--- src/rtl/mem_stage_ctrl.sv ---
// MEM-stage controller: EXE/MEM to MEM/WB with a req/ack data-memory handshake.
// Optional macro MEM_ALIGN_CHECK_EN rejects word-misaligned accesses in IDLE.
module mem_stage_ctrl #(
    parameter int unsigned TIMEOUT_CYCLES = 255,
    parameter int unsigned CNT_W          = 16
) (
    input  logic        clk,
    input  logic        rst_n,
    input  logic [31:0] EXE_MEM_Result,
    input  logic [31:0] EXE_MEM_Rt,
    input  logic [4:0]  EXE_MEM_DstReg,
    input  logic        EXE_MEM_MemRead,
    input  logic        EXE_MEM_MemWrite,
    input  logic        EXE_MEM_MemtoReg,
    input  logic        EXE_MEM_RegWrite,
    output logic        mem_req,
    output logic        mem_we,
    output logic [31:0] mem_addr,
    output logic [31:0] mem_wdata,
    input  logic [31:0] mem_rdata,
    input  logic        mem_ack,
    output logic        mem_stall,
    output logic        mem_err,
    output logic [31:0] MEM_WB_Result,
    output logic [31:0] MEM_WB_ReadData,
    output logic [4:0]  MEM_WB_DstReg,
    output logic        MEM_WB_MemtoReg,
    output logic        MEM_WB_RegWrite
);

    typedef enum logic {S_IDLE, S_REQ} state_t;

    state_t            r_state;
    state_t            w_next;
    logic [CNT_W-1:0]  r_cnt;
    logic              r_req;
    logic              r_we;
    logic [31:0]       r_addr;
    logic [31:0]       r_wdata;
    logic              r_err;
    logic [31:0]       r_wb_result;
    logic [31:0]       r_wb_rdata;
    logic [4:0]        r_wb_dst;
    logic              r_wb_m2r;
    logic              r_wb_rw;

    logic w_access;
    logic w_misal;
    logic w_issue;
    logic w_reject;
    logic w_timeout;
    logic w_stall;

    assign w_access = EXE_MEM_MemRead | EXE_MEM_MemWrite;

`ifdef MEM_ALIGN_CHECK_EN
    assign w_misal = |EXE_MEM_Result[1:0];
`else
    assign w_misal = 1'b0;
`endif

    assign w_issue   = (r_state == S_IDLE) & w_access & ~w_misal;
    assign w_reject  = (r_state == S_IDLE) & w_access & w_misal;
    assign w_timeout = (r_state == S_REQ) & ~mem_ack &
                       (r_cnt == CNT_W'(TIMEOUT_CYCLES - 1));

    always_comb begin
        w_next  = r_state;
        w_stall = 1'b0;
        case (r_state)
            S_IDLE: begin
                if (w_issue) begin
                    w_next  = S_REQ;
                    w_stall = 1'b1;
                end
            end
            S_REQ: begin
                w_stall = ~mem_ack & ~w_timeout;
                if (mem_ack || w_timeout)
                    w_next = S_IDLE;
            end
            default: w_next = S_IDLE;
        endcase
    end

    // Gated by reset so the front end is released while the access is abandoned
    assign mem_stall = rst_n & w_stall;

    always_ff @(posedge clk or negedge rst_n) begin
        if (!rst_n) begin
            r_state     <= S_IDLE;
            r_cnt       <= '0;
            r_req       <= 1'b0;
            r_we        <= 1'b0;
            r_addr      <= '0;
            r_wdata     <= '0;
            r_err       <= 1'b0;
            r_wb_result <= '0;
            r_wb_rdata  <= '0;
            r_wb_dst    <= '0;
            r_wb_m2r    <= 1'b0;
            r_wb_rw     <= 1'b0;
        end else begin
            r_state <= w_next;
            r_err   <= w_timeout | w_reject;
            case (r_state)
                S_IDLE: begin
                    if (w_issue) begin
                        r_req   <= 1'b1;
                        r_we    <= EXE_MEM_MemWrite;
                        r_addr  <= EXE_MEM_Result;
                        r_wdata <= EXE_MEM_Rt;
                        r_cnt   <= '0;
                        r_wb_rw <= 1'b0;
                    end else if (w_reject) begin
                        r_wb_rw <= 1'b0;
                    end else begin
                        r_wb_result <= EXE_MEM_Result;
                        r_wb_rdata  <= '0;
                        r_wb_dst    <= EXE_MEM_DstReg;
                        r_wb_m2r    <= EXE_MEM_MemtoReg;
                        r_wb_rw     <= EXE_MEM_RegWrite;
                    end
                end
                S_REQ: begin
                    if (mem_ack) begin
                        r_req       <= 1'b0;
                        r_wb_result <= EXE_MEM_Result;
                        r_wb_rdata  <= r_we ? 32'd0 : mem_rdata;
                        r_wb_dst    <= EXE_MEM_DstReg;
                        r_wb_m2r    <= EXE_MEM_MemtoReg;
                        r_wb_rw     <= EXE_MEM_RegWrite;
                    end else if (w_timeout) begin
                        r_req   <= 1'b0;
                        r_wb_rw <= 1'b0;
                    end else begin
                        r_cnt <= r_cnt + CNT_W'(1);
                    end
                end
                default: r_req <= 1'b0;
            endcase
        end
    end

    assign mem_req         = r_req;
    assign mem_we          = r_we;
    assign mem_addr        = r_addr;
    assign mem_wdata       = r_wdata;
    assign mem_err         = r_err;
    assign MEM_WB_Result   = r_wb_result;
    assign MEM_WB_ReadData = r_wb_rdata;
    assign MEM_WB_DstReg   = r_wb_dst;
    assign MEM_WB_MemtoReg = r_wb_m2r;
    assign MEM_WB_RegWrite = r_wb_rw;

endmodule
--- config.mk ---
export PLATFORM = asap7
export DESIGN_NAME = mem_stage_ctrl
export DESIGN_NICKNAME = d
export VERILOG_FILES = /design/src/rtl/mem_stage_ctrl.sv
export SDC_FILE = /design/constraint.sdc
export NUM_CORES = 1
export LEC_CHECK = 0
export BUFFER_PORTS_ARGS = -buffer_cell BUFx2_ASAP7_75t_R
export CORE_MARGIN = 1.5
export CORE_UTILIZATION = 52
export CORNER = TC
export CTS_CLUSTER_SIZE = 16
export DETAILED_ROUTE_END_ITERATION = 10
export PLACE_DENSITY = 0.94
export RECOVER_POWER = 50
export SLEW_MARGIN = 20
export SYNTH_ARGS = -nofsm -noshare
export SYNTH_HDL_FRONTEND = slang
export SYNTH_SLANG_ARGS = --single-unit
--- constraint.sdc ---
# times in ps, capacitances in fF
create_clock -name clk -period 320 [get_ports clk]
set_clock_uncertainty 5 [all_clocks]
set_input_delay 32 -clock clk [delete_from_list [all_inputs] [get_ports clk]]
set_output_delay 32 -clock clk [all_outputs]
set_load 0.5 [all_outputs]
==> run summary, run 1 <==
GRT Residual Overflow - 0
CP bufs+invs - 1
hold_sp - EXE_MEM_MemWrite
fmax - 2860 MHz
final period utilization - 1.09
final hold viol count - 0
cell mode on critical path - OR4x1
dpl hpwl - 1790 microns
fill count - 738
area grow syn2layout - 49.7%
gpl congestion - 0.557
number of port buffers - 246
I/O pin count - 247
Seq/Total Area, Yosys - 0.597
maximum VDD drop - 4990 uV
Cell variety after synth - 22
Least-Margin Pin Slew - 283 ps
worst-path maximum fanout - 2
Min Hold Slack - 4.27 ps
CTS buffer count - 17
setup slack after layout - -30.1 ps
FF+latch count, synth - 155
mapped cell area - 98.4 sq um
Post-Syn Instances - 678
crit path time final - 350 ps
Final #Nets - 1415
clock slew at reported path FFs - 16 ps
Initial Util - 0.531
Ys Warns - 1
commonest non-fill, non-tap cell in the layout - BUFx2
mean area per synthesized cell - 0.145 sq um
share of cells above drive strength 1 - 0.487
DR iter-0 viols - 235
async set-reset flop share out of synthesis - 1.00
worst hold path cell count - 4
GRT Resource Usage Total - 0.127
slowest stage delay, CP - 67 ps
vias in the first global route - 8547
violated checks - negative setup slack
status - complete, but fails checks
Reg-to-Reg Start - r_cnt[5]
most frequent cells in the layout - 463 x BUFx2, 155 x DFFASRHQNx1, 155 x TIEHIx1
routed len/inst - 2.13 microns
core area - 185 sq um
Worst R2R Path Depth - 6
die footprint - 281 sq um
Die Wd - 16.8 microns
CP delay by family, top - simple AND/OR/NAND/NOR gates
total negative slack - -30.1 ps
Rel. slew slack - 0.115
RSZ-0062 raised after global routing - yes
drc violations - 0
deepest level of the CTS H-tree - 4
Reg-to-Reg End - r_cnt[15]
main flop type after synthesis - DFFASRHQNx1
P per Cell Area - 14300 nW/um^2
largest net degree at the start of global routing - 156
Detailed Route WL - 3020 microns
CP max stage cell - DFFASRHQNx1
Worst setup EP type - primary output
Required @ worst endpoint - 283 ps
Critical Path AT - 313 ps
Hold Path Class - input pin to flop
Hold EP - mem_we
drt via density - 6.29
Die Span Y - 16.8 microns
Pre-antenna DRT Iters - 4
Clock Latency Late Sink - 84 ps
Final Setup Violations - 1
CTS Buffer Depth - 2
clock sink count - 155
total power - 2.11 mW
Root Driver - BUFx4
worst-path cell chain - OR4x1 -> OR4x1 -> OAI21x1 -> NAND2x1 -> AND2x2 -> BUFx3
row count - 50
total number of vias - 8930
first-pass GRT wire length - 4530 microns
Max-Cap Viols - 0
Lkg Pwr - 106 nW
startpoint types - flop
Max Slew Vio Count - 0
R2R Setup Slk - 17 ps
ANT cells - 0
antenna-violating nets left - 0
WS Path Type - flop to primary output
CTS tree - built
Yosys cell counts, drive strengths merged, types with 2 or more instances:
cell type  instances  area [sq um]
NAND2             15          1.31
AND3              45          3.94
OR2                9         0.787
AND2             106          9.33
NOR2               3         0.262
XOR2               2         0.321
INV              143          6.25
AND4               3         0.306
AO21             137          12.0
OR3                6         0.525
OAI21              3         0.350
BUF               34          2.48
OA21               4         0.408
OR4                7         0.714
DFFASRHQN        155          58.8
area by class of cell:
class | count | area (sq um) | share of cell area
tie cells | 155 | 6.78 | 0.0460
multi-input cells | 345 | 30.9 | 0.210
clock buffers | 25 | 4.58 | 0.0311
repair buffers | 490 | 36.6 | 0.248
well taps | 100 | 2.92 | 0.0198
inverters | 143 | 6.25 | 0.0424
flip-flops and latches | 155 | 58.8 | 0.399
clock inverters | 6 | 0.612 | 0.00416
through the flow:
step                      area, sq um  worst slack [ps]  utilization  instances
after CTS                         147             -26.9        0.794       1412
final                             147             -30.1        0.796       1419
after floorplan                   105              16.6            -        832
after global placement            126              30.0        0.680       1165
after global routing              147             -41.5        0.796       1419
after detailed placement          126              25.1        0.680       1165
where the power goes:
part           internal (mW)  switching (mW)  leakage (nW)  total [mW]
Combinational          0.407           0.392          73.4       0.800
Clock                  0.301           0.225          7.47       0.526
Sequential             0.726          0.0620          25.6       0.788
Total                   1.43           0.679           106        2.11
routing by layer:
layer  vias up  GRT usage  routed length, microns
M5           2     0.0457                     178
M7           -          0                       0
M4         194     0.0375                     354
M1        3195          -                       -
M6           0          0                       0
M3         862      0.288                    1640
M2        4677      0.246                     845
what timing repair did:
item | CTS | global route
hold buffers | 211 | 4
hold endpoints to repair | 240 | 65
setup buffers | 5 | 2
gates resized for setup | 1 | 0
pin swaps | 5 | 0
setup endpoints to repair | 1 | 1
kinds of logic after synthesis:
family	count (synthesis)	synth area share
xor gates and xnor gates	2	0.00326
DFF	155	0.597
AOI/OAI and AO/OA	146	0.132
and+or+nand+nor	197	0.179
buffers and inverters	177	0.0887
other	1	0.000444
worst register-to-register path, delay by kind of cell (launching register included):
kind | cells | stage delay [ps]
flip-flops | 1 | 67
XOR/XNOR | 1 | 36
buffers and inverters | 1 | 22
AND/OR/NAND/NOR | 4 | 153
how the worst max path moves through the flow:
| stage | depth (start not counted) | slack [ps] | end | from |
|---|---|---|---|---|
| final | 6 | -30 | mem_stall | r_cnt[5] |
| after global routing | 6 | -42 | mem_stall | r_cnt[5] |
| after CTS | 6 | -27 | mem_stall | r_cnt[2] |
| after detailed placement | 6 | 25 | mem_stall | r_cnt[2] |
| after global placement | 5 | 30 | r_cnt[15] | r_state |
| after floorplan | 5 | 17 | r_cnt[15] | r_cnt[3] |
registers in the layout (all words and copies together), names as in the netlist, 5 cells and up:
signal           count
MEM_WB_Result       32
mem_addr            32
r_cnt               16
mem_wdata           32
MEM_WB_DstReg        5
MEM_WB_ReadData     32
Note: power is estimated with default switching activity, not from simulation.
==> run 2, diff against run 1 <==
--- a/config.mk
+++ b/config.mk
@@ -6,9 +6,12 @@
 export NUM_CORES = 1
 export LEC_CHECK = 0
 export BUFFER_PORTS_ARGS = -buffer_cell BUFx2_ASAP7_75t_R
+export CELL_PAD_IN_SITES_DETAIL_PLACEMENT = 0
+export CELL_PAD_IN_SITES_GLOBAL_PLACEMENT = 1
 export CORE_MARGIN = 1.5
-export CORE_UTILIZATION = 52
+export CORE_UTILIZATION = 41
 export CORNER = TC
+export CTS_BUF_LIST = BUFx4_ASAP7_75t_R BUFx8_ASAP7_75t_R BUFx16f_ASAP7_75t_R
 export CTS_CLUSTER_SIZE = 16
 export DETAILED_ROUTE_END_ITERATION = 10
 export PLACE_DENSITY = 0.94
==> run 2 against run 1 <==
The run ends with max-slew violations, negative setup slack unresolved; largest cell class unchanged; worst setup slack worse by 13 ps; sequential share of layout area down 3.0 points; global-route usage down 3.0 points; routed wire length down 1.2%; clock-buffer cell count down 4; non-clock buffer count up 139; final cell count up 11%; hold slack better by 0.097 ps; power up 9.2%; flip-flop and latch count unchanged; critical path depth unchanged.
==> run summary, run 2 (synthesis results as in run 1) <==
drt via density - 5.96 (-5.3%)
post-place instance area - 126 sq um (+0.25%)
crit path time final - 363 ps (+12.8 ps)
post-route cell area - 160 sq um (+8.2%)
drc violations - 0 (unchanged)
Worst R2R Path Depth - 7 (+1)
CTS buffer count - 17 (unchanged)
share of cells above drive strength 1 - 0.537 (+0.0492)
Least-Margin Pin Slew - 450 ps (+167 ps)
pre-CTS WS - 29.3 ps (+4.19 ps)
Worst setup EP type - primary output
Final #Nets - 1554 (+9.8%)
Die Wd - 18.5 microns (+10%)
area grow syn2layout - 62.1%
final hold viol count - 0 (unchanged)
Pre-antenna DRT Iters - 4 (unchanged)
first-pass GRT wire length - 4250 microns (-6.2%)
Die Span Y - 18.5 microns (+10%)
clock sink count - 155 (unchanged)
Final Setup Violations - 1 (unchanged)
Clock Latency Late Sink - 107 ps (+22 ps)
gpl congestion - 0.537 (-3.6%)
Hold Path Class - input pin to flop
I/O pin count - 247 (unchanged)
maximum VDD drop - 5880 uV (+18%)
antenna-violating nets left - 0 (unchanged)
total number of vias - 9359 (+4.8%)
Critical Path AT - 326 ps (+13 ps)
crit path capture - mem_stall
number of port buffers - 246 (unchanged)
Rel. slew slack - -0.406 (-0.521)
Root Driver - BUFx4
P per Cell Area - 14500 nW/um^2 (+0.91%)
dpl hpwl - 1800 microns (+0.62%)
violated checks - max-slew violations, negative setup slack
status - complete, but fails checks
Finished Layout Cells - 1571 (+11%)
fmax - 2760 MHz (-3.5%)
core area - 234 sq um (+26%)
CTS tree - built
worst-path maximum fanout - 2 (unchanged)
Lkg Pwr - 122 nW (+14%)
DR iter-0 viols - 182 (-23%)
R2R Setup Slk - 2 ps (-15 ps)
most frequent cells in the layout - 604 x BUFx2, 155 x DFFASRHQNx1, 155 x TIEHIx1
GRT Residual Overflow - 0 (unchanged)
Max Slew Vio Count - 82 (+82)
startpoint types - flop
vias in the first global route - 8230 (-3.7%)
clock slew at reported path FFs - 16 ps (about the same)
Initial Util - 0.421 (-0.110)
Crit. Startpoint - r_cnt[3]
total negative slack - -42.9 ps (-12.8 ps)
final period utilization - 1.13 (+0.0400)
die footprint - 342 sq um (+22%)
Max-Cap Viols - 0 (unchanged)
Required @ worst endpoint - 283 ps (about the same)
CTS Buffer Depth - 2 (unchanged)
deepest level of the CTS H-tree - 4 (unchanged)
Min Hold Slack - 4.37 ps (+0.0969 ps)
ANT cells - 0 (unchanged)
row count - 56 (+12%)
commonest non-fill, non-tap cell in the layout - BUFx2
RSZ-0062 raised after global routing - yes
Reg-to-Reg Start - r_state
setup slack after layout - -42.9 ps (-12.8 ps)
GRT Resource Usage Total - 0.0967 (-0.0303)
WS Path Type - flop to primary output
largest net degree at the start of global routing - 82 (-47%)
# placed instances - 1178 (+1.1%)
Reg-to-Reg End - MEM_WB_DstReg[2]
routed len/inst - 1.90 microns (-11%)
Detailed Route WL - 2980 microns (-1.2%)
## run 2: cell count changes in the layout (fill, tap and decap cells not counted), sizes merged
cell and change:
BUF +135, CKINVDC +1, INV +4
## run 2: cell type report
class / instances / area, sq um
Clock inverter: 11 / 1.27
Sequential cell: 155 / 58.8
Tap cell: 112 / 3.27
Inverter: 143 / 6.25
Tie cell: 155 / 6.78
Fill cell: 1059 / 74.0
Multi-Input combinational cell: 345 / 30.9
Timing Repair Buffer: 629 / 46.5
Clock buffer: 21 / 5.79
## run 2: worst min path at each step
stage,start,end,depth (start not counted)
final,mem_rdata[27],MEM_WB_ReadData[27],6
after global routing,mem_rdata[17],MEM_WB_ReadData[17],6
after CTS,EXE_MEM_DstReg[2],MEM_WB_DstReg[2],3
after detailed placement,EXE_MEM_RegWrite,MEM_WB_RegWrite,2
after global placement,EXE_MEM_RegWrite,MEM_WB_RegWrite,2
after floorplan,rst_n,MEM_WB_DstReg[0],0
## run 2: power breakdown
part           switching, mW  leakage, nW  internal, mW
clock                  0.266         10.3         0.404
combinational          0.404         85.8         0.452
sequential            0.0564         25.6         0.727
## run 2: worst max-delay path: stages (launching register included)
cell and delay (ps):
DFFASRHQNx1 60, OR4x1 46, OR4x1 40, OAI21x1 19
NAND2x1 14, AND2x2 23, BUFx3 17
## run 2: timing repair
item | CTS | global route
endpoints found under the setup margin | 1 | 2
setup buffers | 3 | 2
hold endpoints to repair | 302 | 64
gates resized for setup | 1 | 0
hold buffers | 244 | 112
pin swaps | 4 | 1
## run 2: through the flow
stage,power (mW),util
after floorplan,1.22,-
after global placement,1.51,0.541
after detailed placement,1.52,0.541
after CTS,2.26,0.648
after global routing,2.38,0.683
final,2.31,0.683
## run 2: metal layers
metal / vias to the layer above / routed length (microns) / share of wire / GRT usage
M6: 0 / 0 / 0 / 0
M1: 3474 / - / - / -
M2: 4917 / 927 / 0.31 / 0.201
M3: 807 / 1500 / 0.50 / 0.197
M4: 161 / 386 / 0.13 / 0.0376
M5: 0 / 174 / 0.058 / 0.0383
M7: - / 0 / 0 / 0
==> run 3, diff against run 2 <==
--- a/config.mk
+++ b/config.mk
@@ -5,6 +5,7 @@
 export SDC_FILE = /design/constraint.sdc
 export NUM_CORES = 1
 export LEC_CHECK = 0
+export ABC_AREA = 1
 export BUFFER_PORTS_ARGS = -buffer_cell BUFx2_ASAP7_75t_R
 export CELL_PAD_IN_SITES_DETAIL_PLACEMENT = 0
 export CELL_PAD_IN_SITES_GLOBAL_PLACEMENT = 1
@@ -12,9 +13,9 @@
 export CORE_UTILIZATION = 41
 export CORNER = TC
 export CTS_BUF_LIST = BUFx4_ASAP7_75t_R BUFx8_ASAP7_75t_R BUFx16f_ASAP7_75t_R
-export CTS_CLUSTER_SIZE = 16
+export CTS_CLUSTER_SIZE = 10
 export DETAILED_ROUTE_END_ITERATION = 10
-export PLACE_DENSITY = 0.94
+export PLACE_DENSITY = 0.93
 export RECOVER_POWER = 50
 export SLEW_MARGIN = 20
 export SYNTH_ARGS = -nofsm -noshare
==> run 3 against run 2 <==
The run ends with negative hold slack, negative setup slack unresolved; area after synthesis up 7.8%; non-clock buffer count up 84; worst setup slack better by 10 ps; power up 8.1%; first-iteration DRC count up 52%; sequential share of layout area down 3.0 points; maximum frequency up 2.9%; die area up 6.5%; clock-buffer cell count down 4; hold slack worse by 6.0 ps; largest power group unchanged.
==> run summary, run 3 <==
Cell variety after synth - 30 (+36%)
core area - 255 sq um (+9.4%)
Detailed Route WL - 3220 microns (+8.0%)
startpoint types - flop
Root Driver - BUFx4
M3 wire len - 1600 microns (+7.0%)
GRT Resource Usage Total - 0.0921 (-0.00462)
Clock Latency Late Sink - 109 ps (+2 ps)
Ys Warns - 1 (unchanged)
WS Path Type - flop to primary output
P per Cell Area - 14400 nW/um^2 (-0.77%)
largest net degree at the start of global routing - 90 (+9.8%)
Psw - 0.874 mW (+20%)
Clock Power Share - 0.279 (-0.011)
Pre-antenna DRT Iters - 4 (unchanged)
Hold Path Class - input pin to asynchronous set/reset pin
Initial Util - 0.415 (-0.00623)
drc violations - 0 (unchanged)
Final Setup Violations - 1 (unchanged)
routed length on M4 - 453 microns (+17%)
fmax - 2840 MHz (+2.9%)
area grow syn2layout - 63.8%
Seq/Total Area, Yosys - 0.554 (-0.0432)
final hold viol count - 1 (+1)
dpl hpwl - 1870 microns (+3.9%)
RSZ-0062 raised after global routing - yes
final period utilization - 1.10 (-0.0318)
share of cells above drive strength 1 - 0.485 (-0.0517)
sequential share of power - 0.336 (-0.003)
DR iter-0 viols - 276 (+52%)
clock sink count - 155 (unchanged)
crit path time final - 353 ps (-10.2 ps)
Final #Nets - 1697 (+9.2%)
# placed instances - 1239 (+5.2%)
I/O pin count - 247 (unchanged)
FF+latch count, synth - 155 (unchanged)
M2 wire length - 1040 microns (+13%)
top post-synthesis cells by area - DFFASRHQNx1 55%, AO21x1 12%, NOR2x1 10%
status - complete, but fails checks
drt via density - 5.90 (-0.99%)
clock slew at reported path FFs - 15 ps (about the same)
Rel. slew slack - 0.499 (+0.905)
Worst setup EP type - primary output
GRT Residual Overflow - 0 (unchanged)
Lkg Pwr - 129 nW (+5.6%)
total negative slack - -32.7 ps (+10.2 ps)
routed len/inst - 1.87 microns (-1.4%)
worst-path maximum fanout - 2 (unchanged)
Post-Syn Instances - 743 (+9.6%)
mapped cell area - 106 sq um (+7.8%)
gpl congestion - 0.554 (+3.2%)
Internal - 1.62 mW (+2.4%)
ANT cells - 0 (unchanged)
Die Span Y - 19.1 microns (+3.2%)
Least-Margin Pin Slew - 160 ps (-290 ps)
Die Wd - 19.1 microns (+3.2%)
vias in the first global route - 8512 (+3.4%)
commonest non-fill, non-tap cell in the layout - BUFx2
Min Hold Slack - -1.62 ps (-5.98 ps)
Comb power frac - 0.385 (+0.014)
top-count cell post-synth - DFFASRHQNx1
CTS buffer count - 17 (unchanged)
deepest level of the CTS H-tree - 4 (unchanged)
first-pass GRT wire length - 4370 microns (+2.9%)
total power - 2.50 mW (+8.1%)
Synth area leader - DFFASRHQNx1
Max Slew Vio Count - 0 (-100%)
violated checks - negative hold slack, negative setup slack
setup slack after layout - -32.7 ps (+10.2 ps)
Layout Utilization - 0.680 (-0.00305)
maximum VDD drop - 6060 uV (+3.2%)
mean area per synthesized cell - 0.143 sq um (-1.6%)
total number of vias - 10145 (+8.4%)
row count - 59 (+5.4%)
die footprint - 364 sq um (+6.5%)
async set-reset flop share out of synthesis - 1.00 (unchanged)
number of port buffers - 246 (unchanged)
CTS Buffer Depth - 2 (unchanged)
Finished Layout Cells - 1720 (+9.5%)
CTS tree - built
most frequent cells in the layout - 675 x BUFx2, 155 x DFFASRHQNx1, 155 x TIEHIx1
Required @ worst endpoint - 283 ps (about the same)
synth cell count leaders - 155 x DFFASRHQNx1, 154 x INVx1, 144 x AO21x1
Max-Cap Viols - 0 (unchanged)
Yosys top cell area share - 0.554 (-0.0432)
Critical Path AT - 316 ps (-10 ps)
Net Sw Frac - 0.350 (+0.0357)
main flop type after synthesis - DFFASRHQNx1
antenna-violating nets left - 0 (unchanged)
==> run 3: cell types whose count changed in the layout (fill, tap and decap cells not counted), sizes merged, moves of 8 or more <==
cell   before  now
AND2      106    6
AND3       45   37
AOI21       0    8
BUF       650  730
INV       153  169
NOR2        3  133
OAI21       3   17
OR2         9    0
==> run 3: kinds of logic (layout without fill, tap and decap cells) <==
kind of cell / count (synthesis) / in the layout / synth area share
compound gates: 172 / 172 / 0.150
other cells: 1 / 155 / 0.000412
simple gates: 211 / 211 / 0.188
xor+xnor: 5 / 5 / 0.00756
buf+inv: 199 / 904 / 0.0999
flops: 155 / 155 / 0.554
==> run 3: path summary, 6_finish.rpt <==
check | start | endpoint | slack, ps | depth (start not counted)
max | r_cnt[0] | mem_stall | -33 | 8
min | rst_n | MEM_WB_ReadData[28] | -2 | 5
max reg2reg | r_state | mem_wdata[18] | 3 | 6
min reg2reg | MEM_WB_ReadData[28] | MEM_WB_ReadData[28] | 65 | 2
max in group asynchronous | rst_n | MEM_WB_Result[12] | 244 | 5
min in group clk | mem_rdata[23] | MEM_WB_ReadData[23] | 3 | 6
==> run 3: timing repair <==
item,in CTS,in global routing
pin swaps,7,5
endpoints found under the setup margin,1,16
gates resized for setup,1,2
hold buffers,259,171
setup buffers,14,5
endpoints found under the hold margin,220,89
==> run 3: area by class of cell <==
cell class | count | area [sq um]
Tie cell | 155 | 6.78
Clock buffer | 17 | 5.23
Sequential cell | 155 | 58.8
Inverter | 159 | 7.06
Multi-Input combinational cell | 388 | 36.7
Timing Repair Buffer | 713 | 52.9
Clock inverter | 15 | 2.87
Tap cell | 118 | 3.44
Fill cell | 1070 | 81.7
==> run 3: per-layer routing <==
metal  up-vias  share of wire  GRT usage
M1        3806              -          -
M2        5342           0.32      0.212
M3         868           0.50      0.179
M4         129           0.14     0.0384
M5           0          0.038     0.0235
M6           0              0          0
M7           -              0          0
==> run 3: metrics by stage <==
step,instance area (sq um),setup WS (ps)
2_1_floorplan,113,38.1
3_3_place_gp,133,32.2
3_5_place_dp,133,27.2
4_1_cts,161,-35.4
5_1_grt,174,-43.6
6_report,174,-32.7
==> run 3: power groups by stage <==
stage | Combinational, mW | Sequential, mW | Clock, mW
6_report | 0.960 | 0.839 | 0.697
5_1_grt | 1.01 | 0.847 | 0.720
4_1_cts | 0.884 | 0.836 | 0.701
3_5_place_dp | 0.748 | 0.846 | 0
3_3_place_gp | 0.742 | 0.845 | 0
2_1_floorplan | 0.494 | 0.831 | 0
==> run 3: worst max-delay path, cell delays in order, from the launching register on <==
cell         delay, ps
DFFASRHQNx1         66
INVx2               14
NOR2x1              14
AND2x2              25
NAND2x2             14
OAI21x1             16
NAND2x2             19
AND2x2              23
BUFx3               16
